This design was run with modified .lib files in place of the original ASAP7 PDK's. Gate delays, capacitances and power were changed (see the excerpt below), so these are not the results of the original ASAP7. The PDK's .lef, .gds and wire RC files are unchanged.

$ cat config.mk
export PLATFORM = asap7
export DESIGN_NAME = reg_file_access_master_flat
export DESIGN_NICKNAME = d
export VERILOG_FILES = /design/src/rtl/reg_file_pkg.sv /design/src/rtl/ifc_reg_file_direct_access.sv /design/src/rtl/reg_file_access_master.sv /design/src/flat_wrapper.sv
export SDC_FILE = /design/constraint.sdc
export NUM_CORES = 1
export LEC_CHECK = 0
export ABC_AREA = 1
export BC_NLDM_LIB_FILES = /design/modified/asap7sc7p5t_AO_RVT_FF_nldm_211120.lib /design/modified/asap7sc7p5t_INVBUF_RVT_FF_nldm_220122.lib /design/modified/asap7sc7p5t_OA_RVT_FF_nldm_211120.lib /design/modified/asap7sc7p5t_SIMPLE_RVT_FF_nldm_211120.lib /design/modified/asap7sc7p5t_SEQ_RVT_FF_nldm_220123.lib
export BUFFER_PORTS_ARGS = -buffer_cell BUFx2_ASAP7_75t_R
export CAP_MARGIN = 20
export CORE_AREA = 1.5 1.5 36.3 36.5
export CORNER = BC
export DETAILED_ROUTE_END_ITERATION = 12
export DIE_AREA = 0 0 37.8 38
export HOLD_SLACK_MARGIN = 6.0
export SETUP_SLACK_MARGIN = 15.0
export SLEW_MARGIN = 0
export SYNTH_ARGS = -nofsm -noshare
export SYNTH_HDL_FRONTEND = slang
export SYNTH_SLANG_ARGS = --single-unit
$ cat constraint.sdc
# times in ps, capacitances in fF
create_clock -name clk -period 1155 [get_ports clk]
set_input_delay 346.5 -clock clk [delete_from_list [all_inputs] [get_ports clk]]
set_output_delay 346.5 -clock clk [all_outputs]
set_load 2 [all_outputs]
$ cat src/rtl/reg_file_pkg.sv
// -----------------------------------------------------------------------------
// reg_file_pkg
// Purpose : Shared types for register-file access masters.
// Contents: rf_status_t -- response status returned with every command.
//   OKAY       : command completed (read data valid / write verified)
//   RETRY_FAIL : write readback never matched after all re-attempts
//   ADDR_ERR   : register index outside the implemented register range
// -----------------------------------------------------------------------------
package reg_file_pkg;

    typedef enum logic [1:0] {
        OKAY       = 2'd0,
        RETRY_FAIL = 2'd1,
        ADDR_ERR   = 2'd2
    } rf_status_t;

endpackage : reg_file_pkg

$ cat src/rtl/ifc_reg_file_direct_access.sv
// -----------------------------------------------------------------------------
// ifc_reg_file_direct_access
// Purpose : Direct per-register access port into a shared register file.
//   write_req  [NUM_REGISTERS]        : one write strobe per register
//   write_data [NUM_REGISTERS][W]     : write data per register
//   read_data  [NUM_REGISTERS][W]     : current contents of every register
// Modports: master drives the write side and samples read_data;
//           slave (the register file) does the opposite.
// -----------------------------------------------------------------------------
interface ifc_reg_file_direct_access #(
    parameter int REGISTER_WIDTH = 32,
    parameter int NUM_REGISTERS  = 16
);

    logic [NUM_REGISTERS-1:0]  write_req;
    logic [REGISTER_WIDTH-1:0] write_data [NUM_REGISTERS];
    logic [REGISTER_WIDTH-1:0] read_data  [NUM_REGISTERS];

    modport master (
        output write_req,
        output write_data,
        input  read_data
    );

    modport slave (
        input  write_req,
        input  write_data,
        output read_data
    );

endinterface : ifc_reg_file_direct_access

$ cat src/rtl/reg_file_access_master.sv
// -----------------------------------------------------------------------------
// reg_file_access_master
// Purpose : Turns single read/write commands into direct register-file
//           accesses. Writes are verified by reading the register back one
//           cycle after the strobe and re-issued (up to MAX_RETRIES times) when
//           another master won the arbitration for that register.
// Ports   :
//   clk, rst                 : clock, asynchronous active-high reset
//   req_valid/req_ready      : command handshake
//   req_write, req_addr,
//   req_wdata                : command (1 = write), register index, write data
//   rsp_valid/rsp_ready      : response handshake
//   rsp_rdata, rsp_status    : read data (or write readback), rf_status_t
//   if_reg_file              : master side of the register-file access port
// -----------------------------------------------------------------------------
module reg_file_access_master
    import reg_file_pkg::*;
#(
    parameter int REGISTER_WIDTH = 32,
    parameter int NUM_REGISTERS  = 16,
    parameter int MAX_RETRIES    = 3,
    localparam int ADDR_WIDTH    = (NUM_REGISTERS > 1) ? $clog2(NUM_REGISTERS) : 1
) (
    input  logic                      clk,
    input  logic                      rst,
    input  logic                      req_valid,
    output logic                      req_ready,
    input  logic                      req_write,
    input  logic [ADDR_WIDTH-1:0]     req_addr,
    input  logic [REGISTER_WIDTH-1:0] req_wdata,
    output logic                      rsp_valid,
    input  logic                      rsp_ready,
    output logic [REGISTER_WIDTH-1:0] rsp_rdata,
    output rf_status_t                rsp_status,
    ifc_reg_file_direct_access.master if_reg_file
);

    // A zero-retry build still needs a 1-bit counter to keep the logic legal.
    localparam int CNT_W = (MAX_RETRIES > 0) ? $clog2(MAX_RETRIES + 1) : 1;

    typedef enum logic [1:0] {
        IDLE,
        WRITE,
        CHECK,
        RESP
    } state_t;

    state_t                    state_q,  state_d;
    logic [ADDR_WIDTH-1:0]     addr_q,   addr_d;
    logic [REGISTER_WIDTH-1:0] wdata_q,  wdata_d;
    logic [CNT_W-1:0]          cnt_q,    cnt_d;
    logic [REGISTER_WIDTH-1:0] rdata_q,  rdata_d;
    rf_status_t                status_q, status_d;

    logic                      addr_ok;
    logic                      retry_left;
    logic [REGISTER_WIDTH-1:0] rd_req;   // read_data at the incoming address
    logic [REGISTER_WIDTH-1:0] rd_cap;   // read_data at the captured address

    // Only non-power-of-two register counts can produce an out-of-range index.
    assign addr_ok    = (32'(req_addr) < NUM_REGISTERS);
    assign retry_left = (32'(cnt_q) < MAX_RETRIES);

    // Mux by compare rather than direct indexing so an illegal address never
    // indexes past the end of read_data.
    always_comb begin
        rd_req = '0;
        rd_cap = '0;
        for (int i = 0; i < NUM_REGISTERS; i++) begin
            if (ADDR_WIDTH'(i) == req_addr) rd_req = if_reg_file.read_data[i];
            if (ADDR_WIDTH'(i) == addr_q)   rd_cap = if_reg_file.read_data[i];
        end
    end

    // Write strobe decoded purely from the state register so that an
    // asynchronous reset removes it immediately.
    always_comb begin
        if_reg_file.write_req = '0;
        for (int i = 0; i < NUM_REGISTERS; i++) begin
            if_reg_file.write_data[i] = wdata_q;
            if ((state_q == WRITE) && (ADDR_WIDTH'(i) == addr_q)) begin
                if_reg_file.write_req[i] = 1'b1;
            end
        end
    end

    always_comb begin
        state_d  = state_q;
        addr_d   = addr_q;
        wdata_d  = wdata_q;
        cnt_d    = cnt_q;
        rdata_d  = rdata_q;
        status_d = status_q;

        unique case (state_q)
            IDLE: begin
                if (req_valid) begin
                    addr_d  = req_addr;
                    wdata_d = req_wdata;
                    cnt_d   = '0;
                    if (!addr_ok) begin
                        state_d  = RESP;
                        rdata_d  = '0;
                        status_d = ADDR_ERR;
                    end else if (req_write) begin
                        state_d = WRITE;
                    end else begin
                        // Read completes on the sample taken at acceptance.
                        state_d  = RESP;
                        rdata_d  = rd_req;
                        status_d = OKAY;
                    end
                end
            end

            WRITE: begin
                state_d = CHECK;
            end

            CHECK: begin
                rdata_d = rd_cap;
                if (rd_cap == wdata_q) begin
                    state_d  = RESP;
                    status_d = OKAY;
                end else if (retry_left) begin
                    state_d = WRITE;
                    cnt_d   = cnt_q + CNT_W'(1);
                end else begin
                    state_d  = RESP;
                    status_d = RETRY_FAIL;
                end
            end

            RESP: begin
                if (rsp_ready) state_d = IDLE;
            end

            default: state_d = IDLE;
        endcase
    end

    always_ff @(posedge clk or posedge rst) begin
        if (rst) begin
            state_q  <= IDLE;
            addr_q   <= '0;
            wdata_q  <= '0;
            cnt_q    <= '0;
            rdata_q  <= '0;
            status_q <= OKAY;
        end else begin
            state_q  <= state_d;
            addr_q   <= addr_d;
            wdata_q  <= wdata_d;
            cnt_q    <= cnt_d;
            rdata_q  <= rdata_d;
            status_q <= status_d;
        end
    end

    assign req_ready  = (state_q == IDLE);
    assign rsp_valid  = (state_q == RESP);
    assign rsp_rdata  = rdata_q;
    assign rsp_status = status_q;

endmodule : reg_file_access_master

$ cat src/flat_wrapper.sv
// flat-port wrapper written by rule: the top's interface ports become plain ports
module reg_file_access_master_flat import reg_file_pkg::*;
#(
    parameter int REGISTER_WIDTH = 32,
    parameter int NUM_REGISTERS  = 16,
    parameter int MAX_RETRIES    = 3,
    localparam int ADDR_WIDTH    = (NUM_REGISTERS > 1) ? $clog2(NUM_REGISTERS) : 1
)
  (clk, rst, req_valid, req_ready, req_write, req_addr, req_wdata, rsp_valid, rsp_ready, rsp_rdata, rsp_status, if_reg_file_write_req, if_reg_file_write_data, if_reg_file_read_data);
  ifc_reg_file_direct_access #(.REGISTER_WIDTH(REGISTER_WIDTH), .NUM_REGISTERS(NUM_REGISTERS)) if_reg_file_i ();
  input  logic clk;
  input  logic rst;
  input  logic req_valid;
  output logic req_ready;
  input  logic req_write;
  input  logic [ADDR_WIDTH-1:0] req_addr;
  input  logic [REGISTER_WIDTH-1:0] req_wdata;
  output logic rsp_valid;
  input  logic rsp_ready;
  output logic [REGISTER_WIDTH-1:0] rsp_rdata;
  output rf_status_t rsp_status;
  output wire logic [$bits(if_reg_file_i.write_req)-1:0] if_reg_file_write_req;
  output wire logic [$bits(if_reg_file_i.write_data)-1:0] if_reg_file_write_data;
  input wire logic [$bits(if_reg_file_i.read_data)-1:0] if_reg_file_read_data;
  assign if_reg_file_write_req = if_reg_file_i.write_req;
  assign if_reg_file_write_data = {>>{if_reg_file_i.write_data}};
  assign if_reg_file_i.read_data = {>>{if_reg_file_read_data}};
  reg_file_access_master #(.REGISTER_WIDTH(REGISTER_WIDTH), .NUM_REGISTERS(NUM_REGISTERS), .MAX_RETRIES(MAX_RETRIES)) u_core (.clk(clk), .rst(rst), .req_valid(req_valid), .req_ready(req_ready), .req_write(req_write), .req_addr(req_addr), .req_wdata(req_wdata), .rsp_valid(rsp_valid), .rsp_ready(rsp_ready), .rsp_rdata(rsp_rdata), .rsp_status(rsp_status), .if_reg_file(if_reg_file_i));
endmodule
$ cat asap7_excerpts/config.mk
# Excerpt of asap7/config.mk
# A value set with ?= is a default, which the design's own settings replace.
export DONT_USE_CELLS          = *x1p*_ASAP7* *xp*_ASAP7*
export DONT_USE_CELLS          += SDF* ICG*
export IO_PLACER_H             ?= M4
export IO_PLACER_V             ?= M5
export MIN_ROUTING_LAYER       ?= M2
export MIN_CLK_ROUTING_LAYER   ?= M4
export MAX_ROUTING_LAYER       ?= M7
$ cat asap7_excerpts/tech.lef
# Excerpt of asap7/lef/asap7_tech_1x_201209.lef
LAYER M2
  TYPE ROUTING ;
  DIRECTION HORIZONTAL ;
  WIDTH 0.018 ;
  PITCH 0.045 0.036 ;
END M2
LAYER M3
  TYPE ROUTING ;
  DIRECTION VERTICAL ;
  PITCH 0.036 ;
  WIDTH 0.018 ;
END M3
LAYER M4
  TYPE ROUTING ;
  DIRECTION HORIZONTAL ;
  PITCH 0.048 ;
  WIDTH 0.024 ;
END M4
LAYER M5
  TYPE ROUTING ;
  DIRECTION VERTICAL ;
  PITCH 0.048 ;
  WIDTH 0.024 ;
END M5
LAYER M6
  TYPE ROUTING ;
  DIRECTION HORIZONTAL ;
  PITCH 0.064 ;
  WIDTH 0.032 ;
END M6
LAYER M7
  TYPE ROUTING ;
  DIRECTION VERTICAL ;
  PITCH 0.064 ;
  WIDTH 0.032 ;
  TYPE ROUTING ;
  DIRECTION VERTICAL ;
END M7
# Excerpt of asap7/lef/asap7sc7p5t_28_R_1x_220121a.lef
SITE asap7sc7p5t
  CLASS CORE ;
  SIZE 0.054 BY 0.270 ;
END asap7sc7p5t
$ cat asap7_excerpts/setRC.tcl
# Excerpt of asap7/setRC.tcl
# Resistance in kohm and capacitance in fF, per um of wire. Final timing uses extracted values instead.
set_layer_rc -layer M2 -resistance 4.62311E-02 -capacitance 1.84542E-01
set_layer_rc -layer M3 -resistance 3.63251E-02 -capacitance 1.53955E-01
set_layer_rc -layer M4 -resistance 2.03083E-02 -capacitance 1.89434E-01
set_layer_rc -layer M5 -resistance 1.93005E-02 -capacitance 1.71593E-01
set_layer_rc -layer M6 -resistance 1.18619E-02 -capacitance 1.76146E-01
set_layer_rc -layer M7 -resistance 1.25311E-02 -capacitance 1.47030E-01
set_wire_rc -signal -resistance 3.23151E-02 -capacitance 1.73323E-01
set_wire_rc -clock -resistance 5.13971E-02 -capacitance 1.44549E-01
$ cat asap7_excerpts/modified/cells.lib
/* modified .lib (not the original values) */
/* An excerpt, not the whole library; the values are the modified ones that the flow read. Cells:
   for some kinds of gate, the type with the most total area after synthesis (run 1). Some cells of
   the worst setup path after layout (run 1) are included. Delay tables are given for some arcs of
   that path, cut to the rows and columns near its slews and loads. The other tables are samples,
   cut to their first index points. Units and nominal conditions, the same in each file, are given
   once. Everything else is left out. */
/* /design/modified/asap7sc7p5t_AO_RVT_FF_nldm_211120.lib (modified) */
library (asap7sc7p5t_AO_RVT_FF_nldm_211120) {
  delay_model : table_lookup;
  capacitive_load_unit (1,ff);
  leakage_power_unit : "1pW";
  time_unit : "1ps";
  voltage_unit : "1V";
  input_threshold_pct_fall : 50;
  input_threshold_pct_rise : 50;
  nom_voltage : 0.77;
  output_threshold_pct_fall : 50;
  output_threshold_pct_rise : 50;
  slew_lower_threshold_pct_fall : 10;
  slew_lower_threshold_pct_rise : 10;
  slew_upper_threshold_pct_fall : 90;
  slew_upper_threshold_pct_rise : 90;
  lu_table_template (delay_template_7x7_x1) {
    variable_1 : input_net_transition;
    variable_2 : total_output_net_capacitance;
  }
  cell (AOI21x1_ASAP7_75t_R) {
    area : 0.11664;
    leakage_power () {
      value : 61.4024;
    }
    pin (Y) {
      direction : output;
      function : "(!A1 * !B) + (!A2 * !B)";
      timing () {
        related_pin : "A1";
        timing_sense : negative_unate;
        timing_type : combinational;
        cell_rise (delay_template_7x7_x1) {
          index_1 ("5, 10, 20");
          index_2 ("0.36, 0.72, 1.44");
          values ( \
            "5.96814, 7.00437, 8.97875", \
            "6.90835, 8.06032, 10.0689", \
            "8.19471, 9.52115, 11.8893" \
          );
        }
      }
    }
    pin (A1) {
      direction : input;
      capacitance : 1.25219;
      rise_capacitance : 1.23551;
      fall_capacitance : 1.25219;
    }
    pin (A2) {
      direction : input;
      capacitance : 1.10067;
      rise_capacitance : 1.09973;
      fall_capacitance : 1.10067;
    }
    pin (B) {
      direction : input;
      capacitance : 1.25404;
      rise_capacitance : 1.25404;
      fall_capacitance : 1.25152;
    }
  }
}
/* /design/modified/asap7sc7p5t_INVBUF_RVT_FF_nldm_220122.lib (modified) */
library (asap7sc7p5t_INVBUF_RVT_FF_nldm_211120) {
  lu_table_template (delay_template_7x7_x1) {
    variable_1 : input_net_transition;
    variable_2 : total_output_net_capacitance;
  }
  power_lut_template (power_template_7x7_x1) {
    variable_1 : input_transition_time;
    variable_2 : total_output_net_capacitance;
  }
  cell (BUFx2_ASAP7_75t_R) {
    area : 0.0729;
    leakage_power () {
      value : 51.3174;
    }
    pin (Y) {
      direction : output;
      function : "A";
      timing () {
        related_pin : "A";
        timing_sense : positive_unate;
        timing_type : combinational;
        cell_fall (delay_template_7x7_x1) {
          index_1 ("10, 20, 40");
          index_2 ("1.44, 2.88");
          values ( \
            "22.5495, 25.8677", \
            "27.2379, 30.5691", \
            "34.3697, 37.895" \
          );
        }
      }
      internal_power () {
        related_pin : "A";
        rise_power (power_template_7x7_x1) {
          index_1 ("5, 10, 20");
          index_2 ("1.44, 2.88");
          values ( \
            "0.28614, 0.299198", \
            "0.277575, 0.288945", \
            "0.270303, 0.278247" \
          );
        }
      }
    }
    pin (A) {
      direction : input;
      capacitance : 0.761695;
      rise_capacitance : 0.761695;
      fall_capacitance : 0.761252;
    }
  }
  cell (BUFx3_ASAP7_75t_R) {
    area : 0.08748;
    pin (Y) {
      direction : output;
      function : "A";
      timing () {
        related_pin : "A";
        timing_sense : positive_unate;
        timing_type : combinational;
        cell_fall (delay_template_7x7_x1) {
          index_1 ("80, 160, 320");
          index_2 ("23.04, 46.08");
          values ( \
            "70.5196, 97.4244", \
            "85.0446, 111.764", \
            "106.523, 133.287" \
          );
        }
      }
    }
    pin (A) {
      direction : input;
      capacitance : 0.915437;
      rise_capacitance : 0.915243;
      fall_capacitance : 0.915437;
    }
  }
  cell (INVx1_ASAP7_75t_R) {
    area : 0.04374;
    leakage_power () {
      value : 23.4837;
    }
    pin (Y) {
      direction : output;
      function : "!A";
    }
    pin (A) {
      direction : input;
      capacitance : 0.670042;
      rise_capacitance : 0.670004;
      fall_capacitance : 0.670042;
    }
  }
  cell (INVx2_ASAP7_75t_R) {
    area : 0.05832;
    pin (Y) {
      direction : output;
      function : "!A";
      timing () {
        related_pin : "A";
        timing_sense : negative_unate;
        timing_type : combinational;
        cell_fall (delay_template_7x7_x1) {
          index_1 ("40, 80, 160");
          index_2 ("11.52, 23.04");
          values ( \
            "22.667, 34.3167", \
            "29.6991, 44.3806", \
            "38.2406, 57.9944" \
          );
        }
      }
    }
    pin (A) {
      direction : input;
      capacitance : 1.29404;
      rise_capacitance : 1.2931;
      fall_capacitance : 1.29404;
    }
  }
}
/* /design/modified/asap7sc7p5t_OA_RVT_FF_nldm_211120.lib (modified) */
library (asap7sc7p5t_OA_RVT_FF_nldm_211120) {
  lu_table_template (delay_template_7x7_x1) {
    variable_1 : input_net_transition;
    variable_2 : total_output_net_capacitance;
  }
  cell (OAI21x1_ASAP7_75t_R) {
    area : 0.11664;
    leakage_power () {
      value : 53.1133;
    }
    pin (Y) {
      direction : output;
      function : "(!A1 * !A2) + (!B)";
      timing () {
        related_pin : "A1";
        timing_sense : negative_unate;
        timing_type : combinational;
        cell_rise (delay_template_7x7_x1) {
          index_1 ("5, 10, 20");
          index_2 ("0.72, 1.44");
          values ( \
            "9.14892, 11.448", \
            "10.9554, 13.2185", \
            "13.9703, 16.7694" \
          );
        }
      }
    }
    pin (A1) {
      direction : input;
      capacitance : 1.32595;
      rise_capacitance : 1.32595;
      fall_capacitance : 1.31066;
    }
    pin (A2) {
      direction : input;
      capacitance : 1.15444;
      rise_capacitance : 1.15304;
      fall_capacitance : 1.15444;
    }
    pin (B) {
      direction : input;
      capacitance : 1.47541;
      rise_capacitance : 1.47475;
      fall_capacitance : 1.47541;
    }
  }
}
/* /design/modified/asap7sc7p5t_SIMPLE_RVT_FF_nldm_211120.lib (modified) */
library (asap7sc7p5t_SIMPLE_RVT_FF_nldm_250407) {
  lu_table_template (delay_template_7x7) {
    variable_1 : input_net_transition;
    variable_2 : total_output_net_capacitance;
  }
  power_lut_template (power_template_7x7) {
    variable_1 : input_transition_time;
    variable_2 : total_output_net_capacitance;
  }
  cell (AND3x1_ASAP7_75t_R) {
    area : 0.08748;
    cell_leakage_power : 58.6789;
    leakage_power () {
      value : 58.6789;
    }
    pin (Y) {
      direction : output;
      function : "(A * B * C)";
      timing () {
        related_pin : "A";
        timing_sense : positive_unate;
        timing_type : combinational;
        cell_fall (delay_template_7x7) {
          index_1 ("40, 80");
          index_2 ("0.72, 1.44");
          values ( \
            "26.8328, 29.9911", \
            "33.4528, 36.8452" \
          );
        }
      }
      internal_power () {
        related_pin : "C";
        rise_power (power_template_7x7) {
          index_1 ("5, 10, 20");
          index_2 ("0.72, 1.44, 2.88");
          values ( \
            "0.264351, 0.27153, 0.280193", \
            "0.256556, 0.263658, 0.272348", \
            "0.249324, 0.25397, 0.261711" \
          );
        }
      }
    }
    pin (A) {
      direction : input;
      capacitance : 0.731721;
      rise_capacitance : 0.730713;
      fall_capacitance : 0.731721;
    }
    pin (B) {
      direction : input;
      capacitance : 0.685941;
      rise_capacitance : 0.685941;
      fall_capacitance : 0.673429;
    }
    pin (C) {
      direction : input;
      capacitance : 0.722867;
      rise_capacitance : 0.722867;
      fall_capacitance : 0.709495;
    }
  }
  cell (NAND2x1_ASAP7_75t_R) {
    area : 0.08748;
    cell_leakage_power : 40.8928;
    leakage_power () {
      value : 40.8928;
    }
    pin (Y) {
      direction : output;
      function : "(!A) + (!B)";
      timing () {
        related_pin : "A";
        timing_sense : negative_unate;
        timing_type : combinational;
        cell_rise (delay_template_7x7) {
          index_1 ("80, 160");
          index_2 ("1.44, 2.88, 5.76, 11.52");
          values ( \
            "27.2005, 34.3302, 45.8146, 64.0397", \
            "38.033, 47.4195, 62.451, 86.5585" \
          );
        }
      }
    }
    pin (A) {
      direction : input;
      capacitance : 1.21925;
      rise_capacitance : 1.21925;
      fall_capacitance : 1.1812;
    }
    pin (B) {
      direction : input;
      capacitance : 1.22102;
      rise_capacitance : 1.2192;
      fall_capacitance : 1.22102;
    }
  }
  cell (NOR2x1_ASAP7_75t_R) {
    area : 0.08748;
    cell_leakage_power : 23.3952;
    leakage_power () {
      value : 23.3952;
    }
    pin (Y) {
      direction : output;
      function : "(!A * !B)";
    }
    pin (A) {
      direction : input;
      capacitance : 1.35091;
      rise_capacitance : 1.30541;
      fall_capacitance : 1.35091;
    }
    pin (B) {
      direction : input;
      capacitance : 1.3692;
      rise_capacitance : 1.3692;
      fall_capacitance : 1.36677;
    }
  }
  cell (NOR2x2_ASAP7_75t_R) {
    area : 0.1458;
    pin (Y) {
      direction : output;
      function : "(!A * !B)";
      timing () {
        related_pin : "A";
        timing_sense : negative_unate;
        timing_type : combinational;
        cell_fall (delay_template_7x7) {
          index_1 ("160, 320");
          index_2 ("11.52, 23.04, 46.08");
          values ( \
            "49.3957, 70.6001, 103.569", \
            "65.0005, 93.0725, 136.654" \
          );
        }
      }
    }
    pin (A) {
      direction : input;
      capacitance : 2.6143;
      rise_capacitance : 2.52809;
      fall_capacitance : 2.6143;
    }
    pin (B) {
      direction : input;
      capacitance : 2.76096;
      rise_capacitance : 2.76096;
      fall_capacitance : 2.75573;
    }
  }
  cell (OR5x1_ASAP7_75t_R) {
    area : 0.11664;
    cell_leakage_power : 27.8308;
    leakage_power () {
      value : 27.8308;
    }
    pin (Y) {
      direction : output;
      function : "(A) + (B) + (C) + (D) + (E)";
      timing () {
        related_pin : "A";
        timing_sense : positive_unate;
        timing_type : combinational;
        cell_rise (delay_template_7x7) {
          index_1 ("5, 10, 20");
          index_2 ("0.72, 1.44");
          values ( \
            "11.0806, 13.0603", \
            "12.4847, 14.4642", \
            "14.8073, 16.808" \
          );
        }
      }
    }
    pin (A) {
      direction : input;
      capacitance : 0.527626;
      rise_capacitance : 0.527626;
      fall_capacitance : 0.525855;
    }
    pin (B) {
      direction : input;
      capacitance : 0.485905;
      rise_capacitance : 0.475308;
      fall_capacitance : 0.485905;
    }
    pin (C) {
      direction : input;
      capacitance : 0.484041;
      rise_capacitance : 0.47293;
      fall_capacitance : 0.484041;
    }
    pin (D) {
      direction : input;
      capacitance : 0.484418;
      rise_capacitance : 0.472445;
      fall_capacitance : 0.484418;
    }
    pin (E) {
      direction : input;
      capacitance : 0.522334;
      rise_capacitance : 0.509597;
      fall_capacitance : 0.522334;
    }
  }
  cell (TIEHIx1_ASAP7_75t_R) {
    area : 0.04374;
    cell_leakage_power : 0.804307;
    leakage_power () {
      value : 0.804307;
    }
    pin (H) {
      direction : output;
      function : "1";
    }
  }
  cell (XOR2x2_ASAP7_75t_R) {
    area : 0.16038;
    cell_leakage_power : 123.022;
    leakage_power () {
      value : 123.022;
    }
    pin (Y) {
      direction : output;
      function : "(A * !B) + (!A * B)";
      timing () {
        related_pin : "A";
        timing_sense : non_unate;
        timing_type : combinational;
        cell_rise (delay_template_7x7) {
          index_1 ("5, 10, 20");
          index_2 ("1.44, 2.88");
          values ( \
            "25.3486, 28.1855", \
            "26.9587, 29.8002", \
            "29.7591, 32.6029" \
          );
        }
      }
    }
    pin (A) {
      direction : input;
      capacitance : 1.29457;
      rise_capacitance : 1.19433;
      fall_capacitance : 1.29457;
    }
    pin (B) {
      direction : input;
      capacitance : 1.40626;
      rise_capacitance : 1.40626;
      fall_capacitance : 1.39776;
    }
  }
}
/* /design/modified/asap7sc7p5t_SEQ_RVT_FF_nldm_220123.lib (modified) */
library (asap7sc7p5t_SEQ_RVT_FF_nldm_220123) {
  lu_table_template (delay_template_7x7) {
    variable_1 : input_net_transition;
    variable_2 : total_output_net_capacitance;
  }
  power_lut_template (passive_power_template_7x1) {
    variable_1 : input_transition_time;
  }
  cell (DFFASRHQNx1_ASAP7_75t_R) {
    area : 0.37908;
    leakage_power () {
      value : 160.164;
    }
    pin (QN) {
      direction : output;
      function : "IQN";
      timing () {
        related_pin : "CLK";
        timing_sense : non_unate;
        timing_type : rising_edge;
        cell_rise (delay_template_7x7) {
          index_1 ("10, 20, 40");
          index_2 ("23.04, 46.08");
          values ( \
            "113.105, 178.676", \
            "116.027, 181.612", \
            "120.282, 185.761" \
          );
        }
      }
    }
    pin (CLK) {
      direction : input;
      capacitance : 0.508184;
      rise_capacitance : 0.508184;
      fall_capacitance : 0.507988;
      internal_power () {
        when : "(!D * !RESETN * !SETN * !QN)";
        rise_power (passive_power_template_7x1) {
          index_1 ("5, 10");
          values ( \
            "0.230805, 0.227465" \
          );
        }
      }
    }
    pin (D) {
      direction : input;
      capacitance : 0.629663;
      rise_capacitance : 0.629663;
      fall_capacitance : 0.626716;
    }
    pin (RESETN) {
      direction : input;
      capacitance : 0.810938;
      rise_capacitance : 0.810938;
      fall_capacitance : 0.808306;
    }
    pin (SETN) {
      direction : input;
      capacitance : 1.1761;
      rise_capacitance : 1.17373;
      fall_capacitance : 1.1761;
    }
    ff (IQN,IQNN) {
      clear : "!SETN";
      clocked_on : "CLK";
      next_state : "!D";
      preset : "!RESETN";
    }
  }
}
Results with the modified .lib:
Word-level counts from Yosys, hierarchy flattened
Cells that the tools add are included.
{"block": "totals", "word_cells": 139, "inputBits": 553, "output_inout_bits": 564, "reg_bits": 74}
{"block": "op_classes", "n_addsub": 1, "order_cmp": 1, "muxes": 66, "n_eq_ne": 40, "n_reduce_logical": 25}
{"op": "$mux W32", "count": 34}
{"op": "$eq A4 B4 Y1 const A", "count": 16}
{"op": "$pmux W32 S2", "count": 1}
{"op": "$eq A3 B4 Y1 const A", "count": 8}
{"op": "$eq A32 B32 Y1", "count": 1}
{"op": "$mux W2", "count": 12}
{"op": "$eq A2 B4 Y1 const A", "count": 4}
{"op": "$logic_and A1 B1 Y1", "count": 16}
{"op": "$mux W1", "count": 16}
{"op": "$eq A1 B4 Y1 const A", "count": 2}
{"op": "$logic_not A4 Y1", "count": 2}
{"op": "$pmux W2 S2", "count": 2}
{"op": "$pmux W2 S4", "count": 1}
{"op": "$reduce_and A4 Y1", "count": 2}
{"op": "$ne A2 B2 Y1 const B", "count": 3}
{"op": "$eq A2 B2 Y1 const B", "count": 2}
{"op": "$ne A2 B1 Y1 const B", "count": 2}
{"op": "$reduce_and A2 Y1", "count": 2}
{"op": "$ne A3 B3 Y1 const B", "count": 1}
{"op": "$reduce_and A3 Y1", "count": 1}
{"op": "$add A2 B1 Y2 const B", "count": 1}
{"op": "$eq A2 B1 Y1 const B", "count": 1}
{"op": "$logic_not A2 Y1", "count": 1}
{"op": "$lt A2 B2 Y1 const B", "count": 1}
{"op": "$reduce_bool A2 Y1", "count": 1}

Logic depth before layout (Yosys ltp)
Gate-level depths: netlist (run 1).
{"block": "logic_depth", "word_depth": 20, "depth_mapped": 24, "ltp_nobuf": 23}

Worst setup path before layout (run 1)
OpenSTA, ideal clock, no wires.
{"block": "synth_path", "kind": "in2reg", "startpoint": "in req_addr[0]", "endpoint": "reg u_core.rdata_q[25] (netlist: u_core.rsp_rdata[25])", "setup_ps": 5.7, "setup_slack_ps": 510.8, "required_ps": 1149.3, "path_stages": 11, "path_buffers": 5, "arrival_time_ps": 638.5, "cell_sequence": "BUFx2 -> NAND2x1 -> INVx1 -> BUFx2 -> BUFx2 -> BUFx2 -> BUFx2 -> AND3x1 -> OR5x1 -> AOI22x1 -> INVx1"}
{"block": "synth_via", "elab_chain_len": 20, "word_cells_on_any_way": 35, "classes_between": "eq/ne (15); mux (19); reduce/logical (1)"}
{"item": "start: declaration", "line_no": "flat_wrapper.sv:16", "text": "input logic [ADDR_WIDTH-1:0] req_addr;"}
{"item": "$logic_not A4 Y1", "line_no": "reg_file_access_master.sv:70", "text": "if (ADDR_WIDTH'(i) == req_addr) rd_req = if_reg_file.read_data[i];"}
{"item": "$mux W32 (15 in a row)", "line_no": "reg_file_access_master.sv:70"}
{"item": "$mux W32 (*)", "line_no": "reg_file_access_master.sv:70"}
{"item": "$mux W32 (*)", "line_no": "reg_file_access_master.sv:105", "text": "end else if (req_write) begin"}
{"item": "$mux W32 (*)", "line_no": "reg_file_access_master.sv:97", "text": "if (req_valid) begin"}
{"item": "$pmux W32 S2 (*)", "line_no": "reg_file_access_master.sv:95", "text": "unique case (state_q)"}
{"item": "end signal: assignment", "line_no": "reg_file_access_master.sv:155", "text": "rdata_q <= rdata_d;"}
{"item": "end: declaration", "line_no": "reg_file_access_master.sv:52", "text": "logic [REGISTER_WIDTH-1:0] rdata_q, rdata_d;"}
Every way passes the cells marked *; elsewhere a longest branch is shown, timed or not. The select of a mux whose other input is x is not followed.
A chain may end at the register's enable or synchronous reset.

Worst setup path in the final report (run 1)
{"block": "layout_path", "startpoint": "reg u_core.addr_q[3]", "endpoint": "out if_reg_file_write_req[13]"}
{"block": "layout_via", "elab_chain_len": 3}
{"item": "start: declaration", "line_no": "reg_file_access_master.sv:49", "text": "logic [ADDR_WIDTH-1:0] addr_q, addr_d;"}
{"item": "start signal: assignment", "line_no": "reg_file_access_master.sv:152", "text": "addr_q <= addr_d;"}
{"item": "$eq A4 B4 Y1", "line_no": "reg_file_access_master.sv:81", "text": "if ((state_q == WRITE) && (ADDR_WIDTH'(i) == addr_q)) begin"}
{"item": "$logic_and A1 B1 Y1", "line_no": "reg_file_access_master.sv:81"}
{"item": "$mux W1", "line_no": "reg_file_access_master.sv:81"}
{"item": "end: declaration", "line_no": "flat_wrapper.sv:22", "text": "output wire logic [$bits(if_reg_file_i.write_req)-1:0] if_reg_file_write_req;"}
No other way between the ends.

The excerpt's cells in the synthesized netlist (run 1)
{"cell_type": "BUFx2", "count": 628, "total_area_um2": 45.781}
{"cell_type": "AND3x1", "count": 329, "total_area_um2": 28.781}
{"cell_type": "DFFASRHQNx1", "count": 73, "total_area_um2": 27.673}
{"cell_type": "AOI21x1", "count": 177, "total_area_um2": 20.645}
{"cell_type": "NOR2x1", "count": 209, "total_area_um2": 18.283}
{"cell_type": "INVx1", "count": 409, "total_area_um2": 17.890}
{"cell_type": "NAND2x1", "count": 187, "total_area_um2": 16.359}
{"cell_type": "OAI21x1", "count": 78, "total_area_um2": 9.098}
{"cell_type": "OR5x1", "count": 49, "total_area_um2": 5.715}
{"cell_type": "BUFx3", "count": 19, "total_area_um2": 1.662}
{"cell_type": "NOR2x2", "count": 6, "total_area_um2": 0.875}
{"cell_type": "XOR2x2", "count": 4, "total_area_um2": 0.642}
{"cell_type": "INVx2", "count": 7, "total_area_um2": 0.408}
{"cell_type": "TIEHIx1", "count": 1, "total_area_um2": 0.044}
{"cell_type": "types not in the excerpt (23)", "count": 707, "total_area_um2": 84.345}
{"cell_type": "total", "count": 2883, "total_area_um2": 278.201}

Cell delays on the worst setup path of the routed design (run 1)
Extracted parasitics: loads include the wires, and delays are computed at the effective capacitance, not at the whole load.
{"block": "layout_launch", "kind": "reg2out", "launch_clk_at_ps": 73.5}
{"cell_type": "DFFASRHQNx1", "pins": "CLK -> QN", "edges": "rise -> rise", "wire_delay_in_ps": 0.0, "input_slew_ps": 20.2, "fanout": 23, "output_load_fF": 25.50, "cell_delay_ps": 116.6, "out_arrival_ps": 190.0}
{"cell_type": "NOR2x2", "pins": "A -> Y", "edges": "rise -> fall", "wire_delay_in_ps": 1.6, "input_slew_ps": 183.9, "fanout": 41, "output_load_fF": 39.79, "cell_delay_ps": 76.9, "out_arrival_ps": 268.5}
{"cell_type": "BUFx3", "pins": "A -> Y", "edges": "fall -> fall", "wire_delay_in_ps": 18.8, "input_slew_ps": 173.7, "fanout": 38, "output_load_fF": 34.54, "cell_delay_ps": 92.3, "out_arrival_ps": 379.6}
{"cell_type": "NAND2x1", "pins": "A -> Y", "edges": "fall -> rise", "wire_delay_in_ps": 12.7, "input_slew_ps": 109.6, "fanout": 4, "output_load_fF": 5.71, "cell_delay_ps": 51.6, "out_arrival_ps": 443.9}
{"cell_type": "INVx2", "pins": "A -> Y", "edges": "rise -> fall", "wire_delay_in_ps": 0.3, "input_slew_ps": 64.0, "fanout": 13, "output_load_fF": 22.59, "cell_delay_ps": 33.9, "out_arrival_ps": 478.1}
{"cell_type": "AND3x1", "pins": "A -> Y", "edges": "fall -> fall", "wire_delay_in_ps": 14.6, "input_slew_ps": 76.5, "fanout": 1, "output_load_fF": 1.00, "cell_delay_ps": 34.1, "out_arrival_ps": 526.8}
{"cell_type": "BUFx2", "pins": "A -> Y", "edges": "fall -> fall", "wire_delay_in_ps": 0.1, "input_slew_ps": 16.3, "fanout": 1, "output_load_fF": 2.42, "cell_delay_ps": 27.7, "out_arrival_ps": 554.6}
{"block": "layout_path_end", "arrival_time_ps": 554.9, "required_ps": 808.5, "setup_slack_ps": 253.6}

Results with the modified .lib:
==> results of run 1 <==
==> worst max-delay path: cells and delay by family (launching register included) <==
kind                   cells  cell delay (ps)
buffers and inverters      3              154
flip-flops                 1              117
AND/OR/NAND/NOR            3              163
==> layer usage <==
layer / up-vias / routed length (um) / global-route usage
M7: - / 0 / 0
M3: 3725 / 7282 / 0.2481
M6: 0 / 40 / 0.002261
M2: 16217 / 5552 / 0.2777
M4: 751 / 3390 / 0.1015
M1: 10320 / - / -
M5: 26 / 1140 / 0.05133
==> sequential cells by signal, indices dropped and copies added (netlist names) <==
register / cells
u_core.state_q: 2
u_core.wdata_q: 32
u_core.rsp_rdata: 32
u_core.rsp_status: 1
u_core.addr_q: 4
u_core.cnt_q: 2
==> power by group through the flow <==
stage	registers, mW	clock network [mW]	logic [mW]
2_1_floorplan	0.149	0	1.92
3_3_place_gp	0.171	0	2.30
3_5_place_dp	0.172	0	2.31
4_1_cts	0.170	0.104	2.32
5_1_grt	0.173	0.107	2.40
6_report	0.171	0.104	2.32
==> worst max-delay path by stage <==
stage                                       startpoint                                to  slack, ps  depth (start not counted)
final                     u_core.addr_q[3]$_DFFE_PP0P_         if_reg_file_write_req[13]        254                          6
after CTS                 u_core.addr_q[3]$_DFFE_PP0P_         if_reg_file_write_req[13]        264                          6
after detailed placement  u_core.addr_q[3]$_DFFE_PP0P_         if_reg_file_write_req[13]        353                          6
after floorplan                            req_addr[0]  u_core.rsp_rdata[25]$_DFFE_PP0P_        511                         11
after global routing      u_core.addr_q[3]$_DFFE_PP0P_         if_reg_file_write_req[13]        250                          6
after global placement    u_core.addr_q[3]$_DFFE_PP0P_         if_reg_file_write_req[13]        364                          6
==> cell usage in the layout, fill, tap and decap left out, types with 12 or more instances in the layout <==
cell type,n
BUFx2,1115
INVx1,407
AND3x1,329
NOR2x1,206
NAND2x1,186
AOI21x1,177
AO21x1,151
NOR3x1,93
OAI21x1,78
AO32x1,78
DFFASRHQNx1,73
TIEHIx1,73
OR4x1,55
AND2x2,52
OR5x1,49
AO221x1,47
NAND3x1,46
OA21x2,36
OR2x2,34
AOI22x1,27
BUFx3,24
OR3x1,16
AOI211x1,14
AO22x1,12
==> kinds of logic after synthesis <==
family          count (synthesis)
buf+inv                      1082
simple gates                 1087
other cells                     2
flops                          73
compound gates                635
xor+xnor                        4
==> per-stage QoR <==
| stage | cells | hold WS [ps] | worst slack (ps) | total power [mW] | instance area (sq um) |
|---|---|---|---|---|---|
| final | 3769 | 48.36 | 253.6 | 2.590 | 326.8 |
| after global placement | 3753 | 48.14 | 364.0 | 2.471 | 324.6 |
| after global routing | 3769 | 50.73 | 250.1 | 2.682 | 326.8 |
| after detailed placement | 3753 | 47.88 | 353.2 | 2.483 | 324.6 |
| after CTS | 3769 | 48.46 | 264.3 | 2.589 | 326.8 |
| after floorplan | 2955 | 50.29 | 510.8 | 2.072 | 281.4 |
==> final cells by class <==
cell class                      count  area, sq um  share of cell area
Multi-Input combinational cell   1726        182.3              0.5578
Timing Repair Buffer             1140        83.53              0.2556
Sequential cell                    73        27.67             0.08467
Inverter                          417        18.40             0.05630
Tap cell                          323        9.419             0.02882
Tie cell                           74        3.237            0.009904
Clock buffer                       13        2.041            0.006246
Clock inverter                      3       0.2333           0.0007138
==> results.py, run 1 <==
metrics = {
    "run_status": {
        "status": "completed",
    },
    "timing": {
        "finalHoldViolations": 0,
        "skew_ps": 5.443,
        "slew-limit-headroom": 0.2406,
        "final_min_period_over_clock_period": 0.7804,
        "finalWorstPathRequiredPeriod_ps": 901.4,
        "tightest_slew_ps": 243.0,
        "setup_total_negative_slack_ps": 0,
        "unrepaired_setup_endpoints_after_global_routing": "no",
        "maxClockFrequency_mhz": 1109,
        "slew_viol_final": 0,
        "setup-violations-final": 0,
    },
    "setup_path": {
        "cp.arrival_ps": 555,
        "critPathKind": "register to output port",
        "critical_path_slowest_stage_cell": "DFFASRHQNx1",
        "worst_path_max_stage_delay_ps": 117,
        "timing.critical_path.fanout_max": 41,
        "startpoint_type": "register",
        "endpoint_kind": "output port",
        "worst-r2r-cell-count": 16,
        "regToRegEndpoint": "u_core.cnt_q[1]$_DFFE_PP0P_",
        "critPathRequiredTime_ps": 809,
        "timing.reg2reg.setup_slack_ps": 478,
        "cp_cell_sequence": "NOR2x2, BUFx3, NAND2x1, INVx2, AND3x1, BUFx2",
        "reg2reg_from": "u_core.addr_q[0]$_DFFE_PP0P_",
    },
    "global_route": {
        "grt_start_max_net_pins": 67,
        "grt_remaining_overflow": 0,
        "grt_pass1_vias": 25497,
        "wire_length_of_the_first_global_routing_pass_um": 22110,
        "grt.total_usage": 0.1374,
    },
    "yosys": {
        "post-synth-top-area-fraction": 0.1646,
        "mean_instance_size_in_the_synthesized_netlist_sq_um": 0.09650,
        "synth_comb_area_leader": "simple AND/OR/NAND/NOR gates",
        "synth_flop_cell": "DFFASRHQNx1",
        "synthArstFlopShare": 1.000,
        "synth_fa_ha_area_frac": 0,
        "synth_seq_cells": 73,
        "synth_compound_gate_area_share": 0.2629,
        "yosys.cell_types.count": 37,
        "post_synth_inst_count": 2883,
        "synth_area_sq_um": 278.2,
        "yosys.area_share.simple": 0.3890,
        "synth.yosys.seq_area_share": 0.09947,
        "synth_warnings": 1,
        "synth_top_cells_by_area": "BUFx2, AND3x1, DFFASRHQNx1",
        "synth_xor_area_frac": 0.002306,
        "library_cell_with_the_highest_instance_count_after_synthesis": "BUFx2",
        "synth_top_cells_by_count": "BUFx2, INVx1, AND3x1",
        "synth_top_area_cell": "BUFx2",
    },
    "clock_tree": {
        "clkLatencyLatePin_ps": 75,
        "clockBufferDepth": 2,
        "cts_tree": "done",
        "numClockSinks": 73,
        "post_cts.repair.setup_buffers": 0,
        "cts_root_buffer_type": "BUFx8",
        "postCtsResizedCells": 0,
        "cts_inserted_buffers": 9,
        "clk_pin_slew_ps": 20,
        "cts.hold.buffers_added": 0,
        "htreeDepth": 3,
    },
    "final_layout": {
        "fin_nets": 3994,
        "post_route_cells_drive_above_1_share": 0.3822,
        "antenna_fix_cells": 0,
        "fill_cells": 5987,
        "flow.area_growth_from_synthesis_pct": 17.48,
        "post-route-util": 0.2698,
    },
    "die": {
        "boundaryPins": 1117,
        "design.die.area_sq_um": 1436,
        "floorplan.core_area_sq_um": 1211,
        "num_rows": 129,
        "initial_core_utilization": 0.2297,
        "die_h_um": 38,
        "die_w_um": 37.80,
    },
    "pwr": {
        "clkPwrFrac": 0.040,
        "seq_power_share": 0.066,
        "logic_pwr_share": 0.894,
        "internal_power_mw": 1.018,
        "total_leakage_power_nw": 127.3,
        "power_density_nw_per_um2": 7926,
        "switchingPower_mw": 1.572,
        "max-vdd-ir-drop_mv": 1.797,
        "switching_share": 0.6068,
    },
    "placed_design": {
        "final_hpwl_from_detailed_placement_um": 14740,
        "gp_congestion": 0.6284,
        "numPortBuffers": 1115,
    },
    "drt": {
        "route.final.wire_length_um": 17410,
        "detail-route-antenna-nets": 0,
        "route.detailed.vias_per_inst": 8.235,
        "drc_errors": 0,
        "detail_route.iter0.violations": 971,
        "routedWlPerCell_um": 4.618,
        "detail_route.first_pass.iterations": 7,
        "routed_via_count": 31039,
    },
    "worst_hold_path": {
        "worst_hold_path_cell_count": 3,
        "min-delay-path-class": "register to register",
        "worstHoldStart": "u_core.rsp_rdata[22]$_DFFE_PP0P_",
        "timing.hold.worst_endpoint": "u_core.rsp_rdata[22]$_DFFE_PP0P_",
    },
    "flow_run": {
        "drv.max_cap_violation_count": 0,
    },
}
Power figures use the tool's default switching activity.
==> run 2: changes to the inputs <==
--- a/config.mk
+++ b/config.mk
@@ -9,10 +9,10 @@
 export BC_NLDM_LIB_FILES = /design/modified/asap7sc7p5t_AO_RVT_FF_nldm_211120.lib /design/modified/asap7sc7p5t_INVBUF_RVT_FF_nldm_220122.lib /design/modified/asap7sc7p5t_OA_RVT_FF_nldm_211120.lib /design/modified/asap7sc7p5t_SIMPLE_RVT_FF_nldm_211120.lib /design/modified/asap7sc7p5t_SEQ_RVT_FF_nldm_220123.lib
 export BUFFER_PORTS_ARGS = -buffer_cell BUFx2_ASAP7_75t_R
 export CAP_MARGIN = 20
-export CORE_AREA = 1.5 1.5 36.3 36.5
+export CORE_AREA = 1.5 1.5 36.6 36.8
 export CORNER = BC
 export DETAILED_ROUTE_END_ITERATION = 12
-export DIE_AREA = 0 0 37.8 38
+export DIE_AREA = 0 0 38.1 38.3
 export HOLD_SLACK_MARGIN = 6.0
 export SETUP_SLACK_MARGIN = 15.0
 export SLEW_MARGIN = 0
==> constraint.sdc (replaced) <==
# times in ps, capacitances in fF
create_clock -name clk -period 890 [get_ports clk]
set_input_delay 267 -clock clk [delete_from_list [all_inputs] [get_ports clk]]
set_output_delay 267 -clock clk [all_outputs]
set_load 2 [all_outputs]
Results with the modified .lib:
==> run 2 against run 1 <==
Net effect:
- wire length shrank 0.66%
- sequential power is 29% higher
- clock power grew 39%
- utilization down 0.38 points
- global-route usage is 0.30 points lower
- register-to-register slack worse by 280 ps
- worst setup slack got worse by 150 ps
- highest routed layer unchanged
==> results.py, run 2 (synthesis gave the netlist of run 1 again) <==
metrics = {
    "setup_path": {
        "endpoint_kind": "output port",
        "critPathRequiredTime_ps": 623,
        "critPathKind": "register to output port",
        "timing.critical_path.fanout_max": 24,
        "cp.arrival_ps": 515,
        "startpoint_type": "register",
    },
    "timing": {
        "finalHoldViolations": 0,
        "skew_ps": 4.873,
        "finalWorstPathRequiredPeriod_ps": 781.7,
        "setup_total_negative_slack_ps": 0,
        "finalHoldWorstSlack_ps": 48.50,
        "maxClockFrequency_mhz": 1279,
        "setup-violations-final": 0,
        "unrepaired_setup_endpoints_after_global_routing": "no",
        "slew_viol_final": 0,
        "final_min_period_over_clock_period": 0.8783,
        "tightest_slew_ps": 256.6,
        "slew-limit-headroom": 0.1982,
    },
    "final_layout": {
        "flow.area_growth_from_synthesis_pct": 17.63,
        "fill_cells": 6132,
        "fin_nets": 3995,
        "antenna_fix_cells": 0,
        "post_route_cells_drive_above_1_share": 0.3821,
        "commonest_non_fill_non_tap_cells_in_the_layout": "BUFx2, INVx1, AND3x1",
        "mostFrequentLayoutCell": "BUFx2",
        "stdcell_area_sq_um": 327.2,
    },
    "placed_design": {
        "numPortBuffers": 1115,
        "placed_area_sq_um": 324.7,
        "final_hpwl_from_detailed_placement_um": 14560,
        "gp_congestion": 0.6258,
    },
    "die": {
        "design.die.area_sq_um": 1459,
        "die_h_um": 38.30,
        "initial_core_utilization": 0.2262,
        "die_w_um": 38.10,
        "boundaryPins": 1117,
        "num_rows": 130,
        "floorplan.core_area_sq_um": 1230,
    },
    "drt": {
        "route.detailed.vias_per_inst": 8.181,
        "detail-route-antenna-nets": 0,
        "drc_errors": 0,
        "m3_wirelength_um": 7288,
        "routedLengthm2_um": 5706,
        "routed_via_count": 30866,
        "detail_route.first_pass.iterations": 6,
        "m4WireLength_um": 3203,
        "route.final.wire_length_um": 17290,
        "detail_route.iter0.violations": 659,
        "routedWlPerCell_um": 4.583,
    },
    "clock_tree": {
        "cts_root_buffer_type": "BUFx8",
        "htreeDepth": 3,
        "postCtsResizedCells": 0,
        "clkLatencyLatePin_ps": 75,
        "numClockSinks": 73,
        "cts_tree": "done",
        "cts.hold.buffers_added": 0,
        "clockBufferDepth": 2,
        "cts_inserted_buffers": 9,
        "post_cts.repair.setup_buffers": 0,
        "clk_pin_slew_ps": 22,
    },
    "global_route": {
        "grt_pass1_vias": 25808,
        "grt_remaining_overflow": 0,
        "wire_length_of_the_first_global_routing_pass_um": 21950,
        "grt_start_max_net_pins": 74,
        "grt.total_usage": 0.1344,
    },
    "pwr": {
        "max-vdd-ir-drop_mv": 2.996,
        "total_leakage_power_nw": 127.6,
        "power_density_nw_per_um2": 10380,
    },
    "worst_hold_path": {
        "min-delay-path-class": "register to register",
    },
    "run_status": {
        "status": "completed",
    },
    "flow_run": {
        "drv.max_cap_violation_count": 0,
    },
}
[run 2: cell count changes in the layout (fill, tap and decap cells not counted), sizes merged]
cell  change
BUF       -1
INV       +2
[run 2: area by class of cell]
| class | instances | area [sq um] | share of cell area |
|---|---|---|---|
| clock inverter | 5 | 0.3937 | 0.001203 |
| inverter | 417 | 18.40 | 0.05623 |
| tap | 326 | 9.506 | 0.02905 |
| tie | 74 | 3.237 | 0.009891 |
| clock buffer | 11 | 2.129 | 0.006505 |
| multi-input combinational | 1726 | 182.3 | 0.5571 |
| timing repair buffer | 1141 | 83.62 | 0.2555 |
| sequential | 73 | 27.67 | 0.08456 |
[run 2: final timing paths]
check,start,to,slack (ps),depth (start not counted)
min in group asynchronous,rst,u_core.wdata_q[27]$_DFFE_PP0P_,210,2
max in group asynchronous,rst,u_core.addr_q[1]$_DFFE_PP0P_,533,3
hold reg to reg,u_core.rsp_rdata[23]$_DFFE_PP0P_,u_core.rsp_rdata[23]$_DFFE_PP0P_,48,3
setup reg to reg,u_core.addr_q[3]$_DFFE_PP0P_,u_core.cnt_q[1]$_DFFE_PP0P_,197,17
hold / removal,u_core.rsp_rdata[23]$_DFFE_PP0P_,u_core.rsp_rdata[23]$_DFFE_PP0P_,48,3
setup / recovery,u_core.addr_q[3]$_DFFE_PP0P_,if_reg_file_write_req[5],108,4
[run 2: power breakdown]
part | internal, mW | switching, mW | total (mW) | leakage [nW]
Clock | 0.0838 | 0.0614 | 0.145 | 1.33
Combinational | 1.11 | 1.92 | 3.03 | 119
Sequential | 0.143 | 0.0788 | 0.221 | 6.96
Total | 1.33 | 2.06 | 3.40 | 128
[run 2: per-layer routing]
layer  part of all wire  GRT usage  vias to the layer above
M1                    -          -                    10322
M2                 0.33     0.2785                    16190
M3                 0.42     0.2439                     3587
M4                 0.19    0.09282                      757
M5                0.063    0.04949                       10
M6              0.00017          0                        0
M7                    0          0                        -
[run 2: critical path, stage by stage (launching register included)]
cell	delay (ps)
DFFASRHQNx1	119
NAND2x2	116
NOR2x2	90
AND3x1	43
BUFx2	28
[run 2: through the flow]
stage	utilization	total power [mW]	setup WS, ps	instances
2_1_floorplan	-	2.689	325.3	2955
3_3_place_gp	0.2639	3.239	209.0	3756
3_5_place_dp	0.2640	3.258	206.3	3757
4_1_cts	0.2660	3.406	113.3	3773
5_1_grt	0.2660	3.524	93.31	3773
6_report	0.2660	3.397	108.3	3773
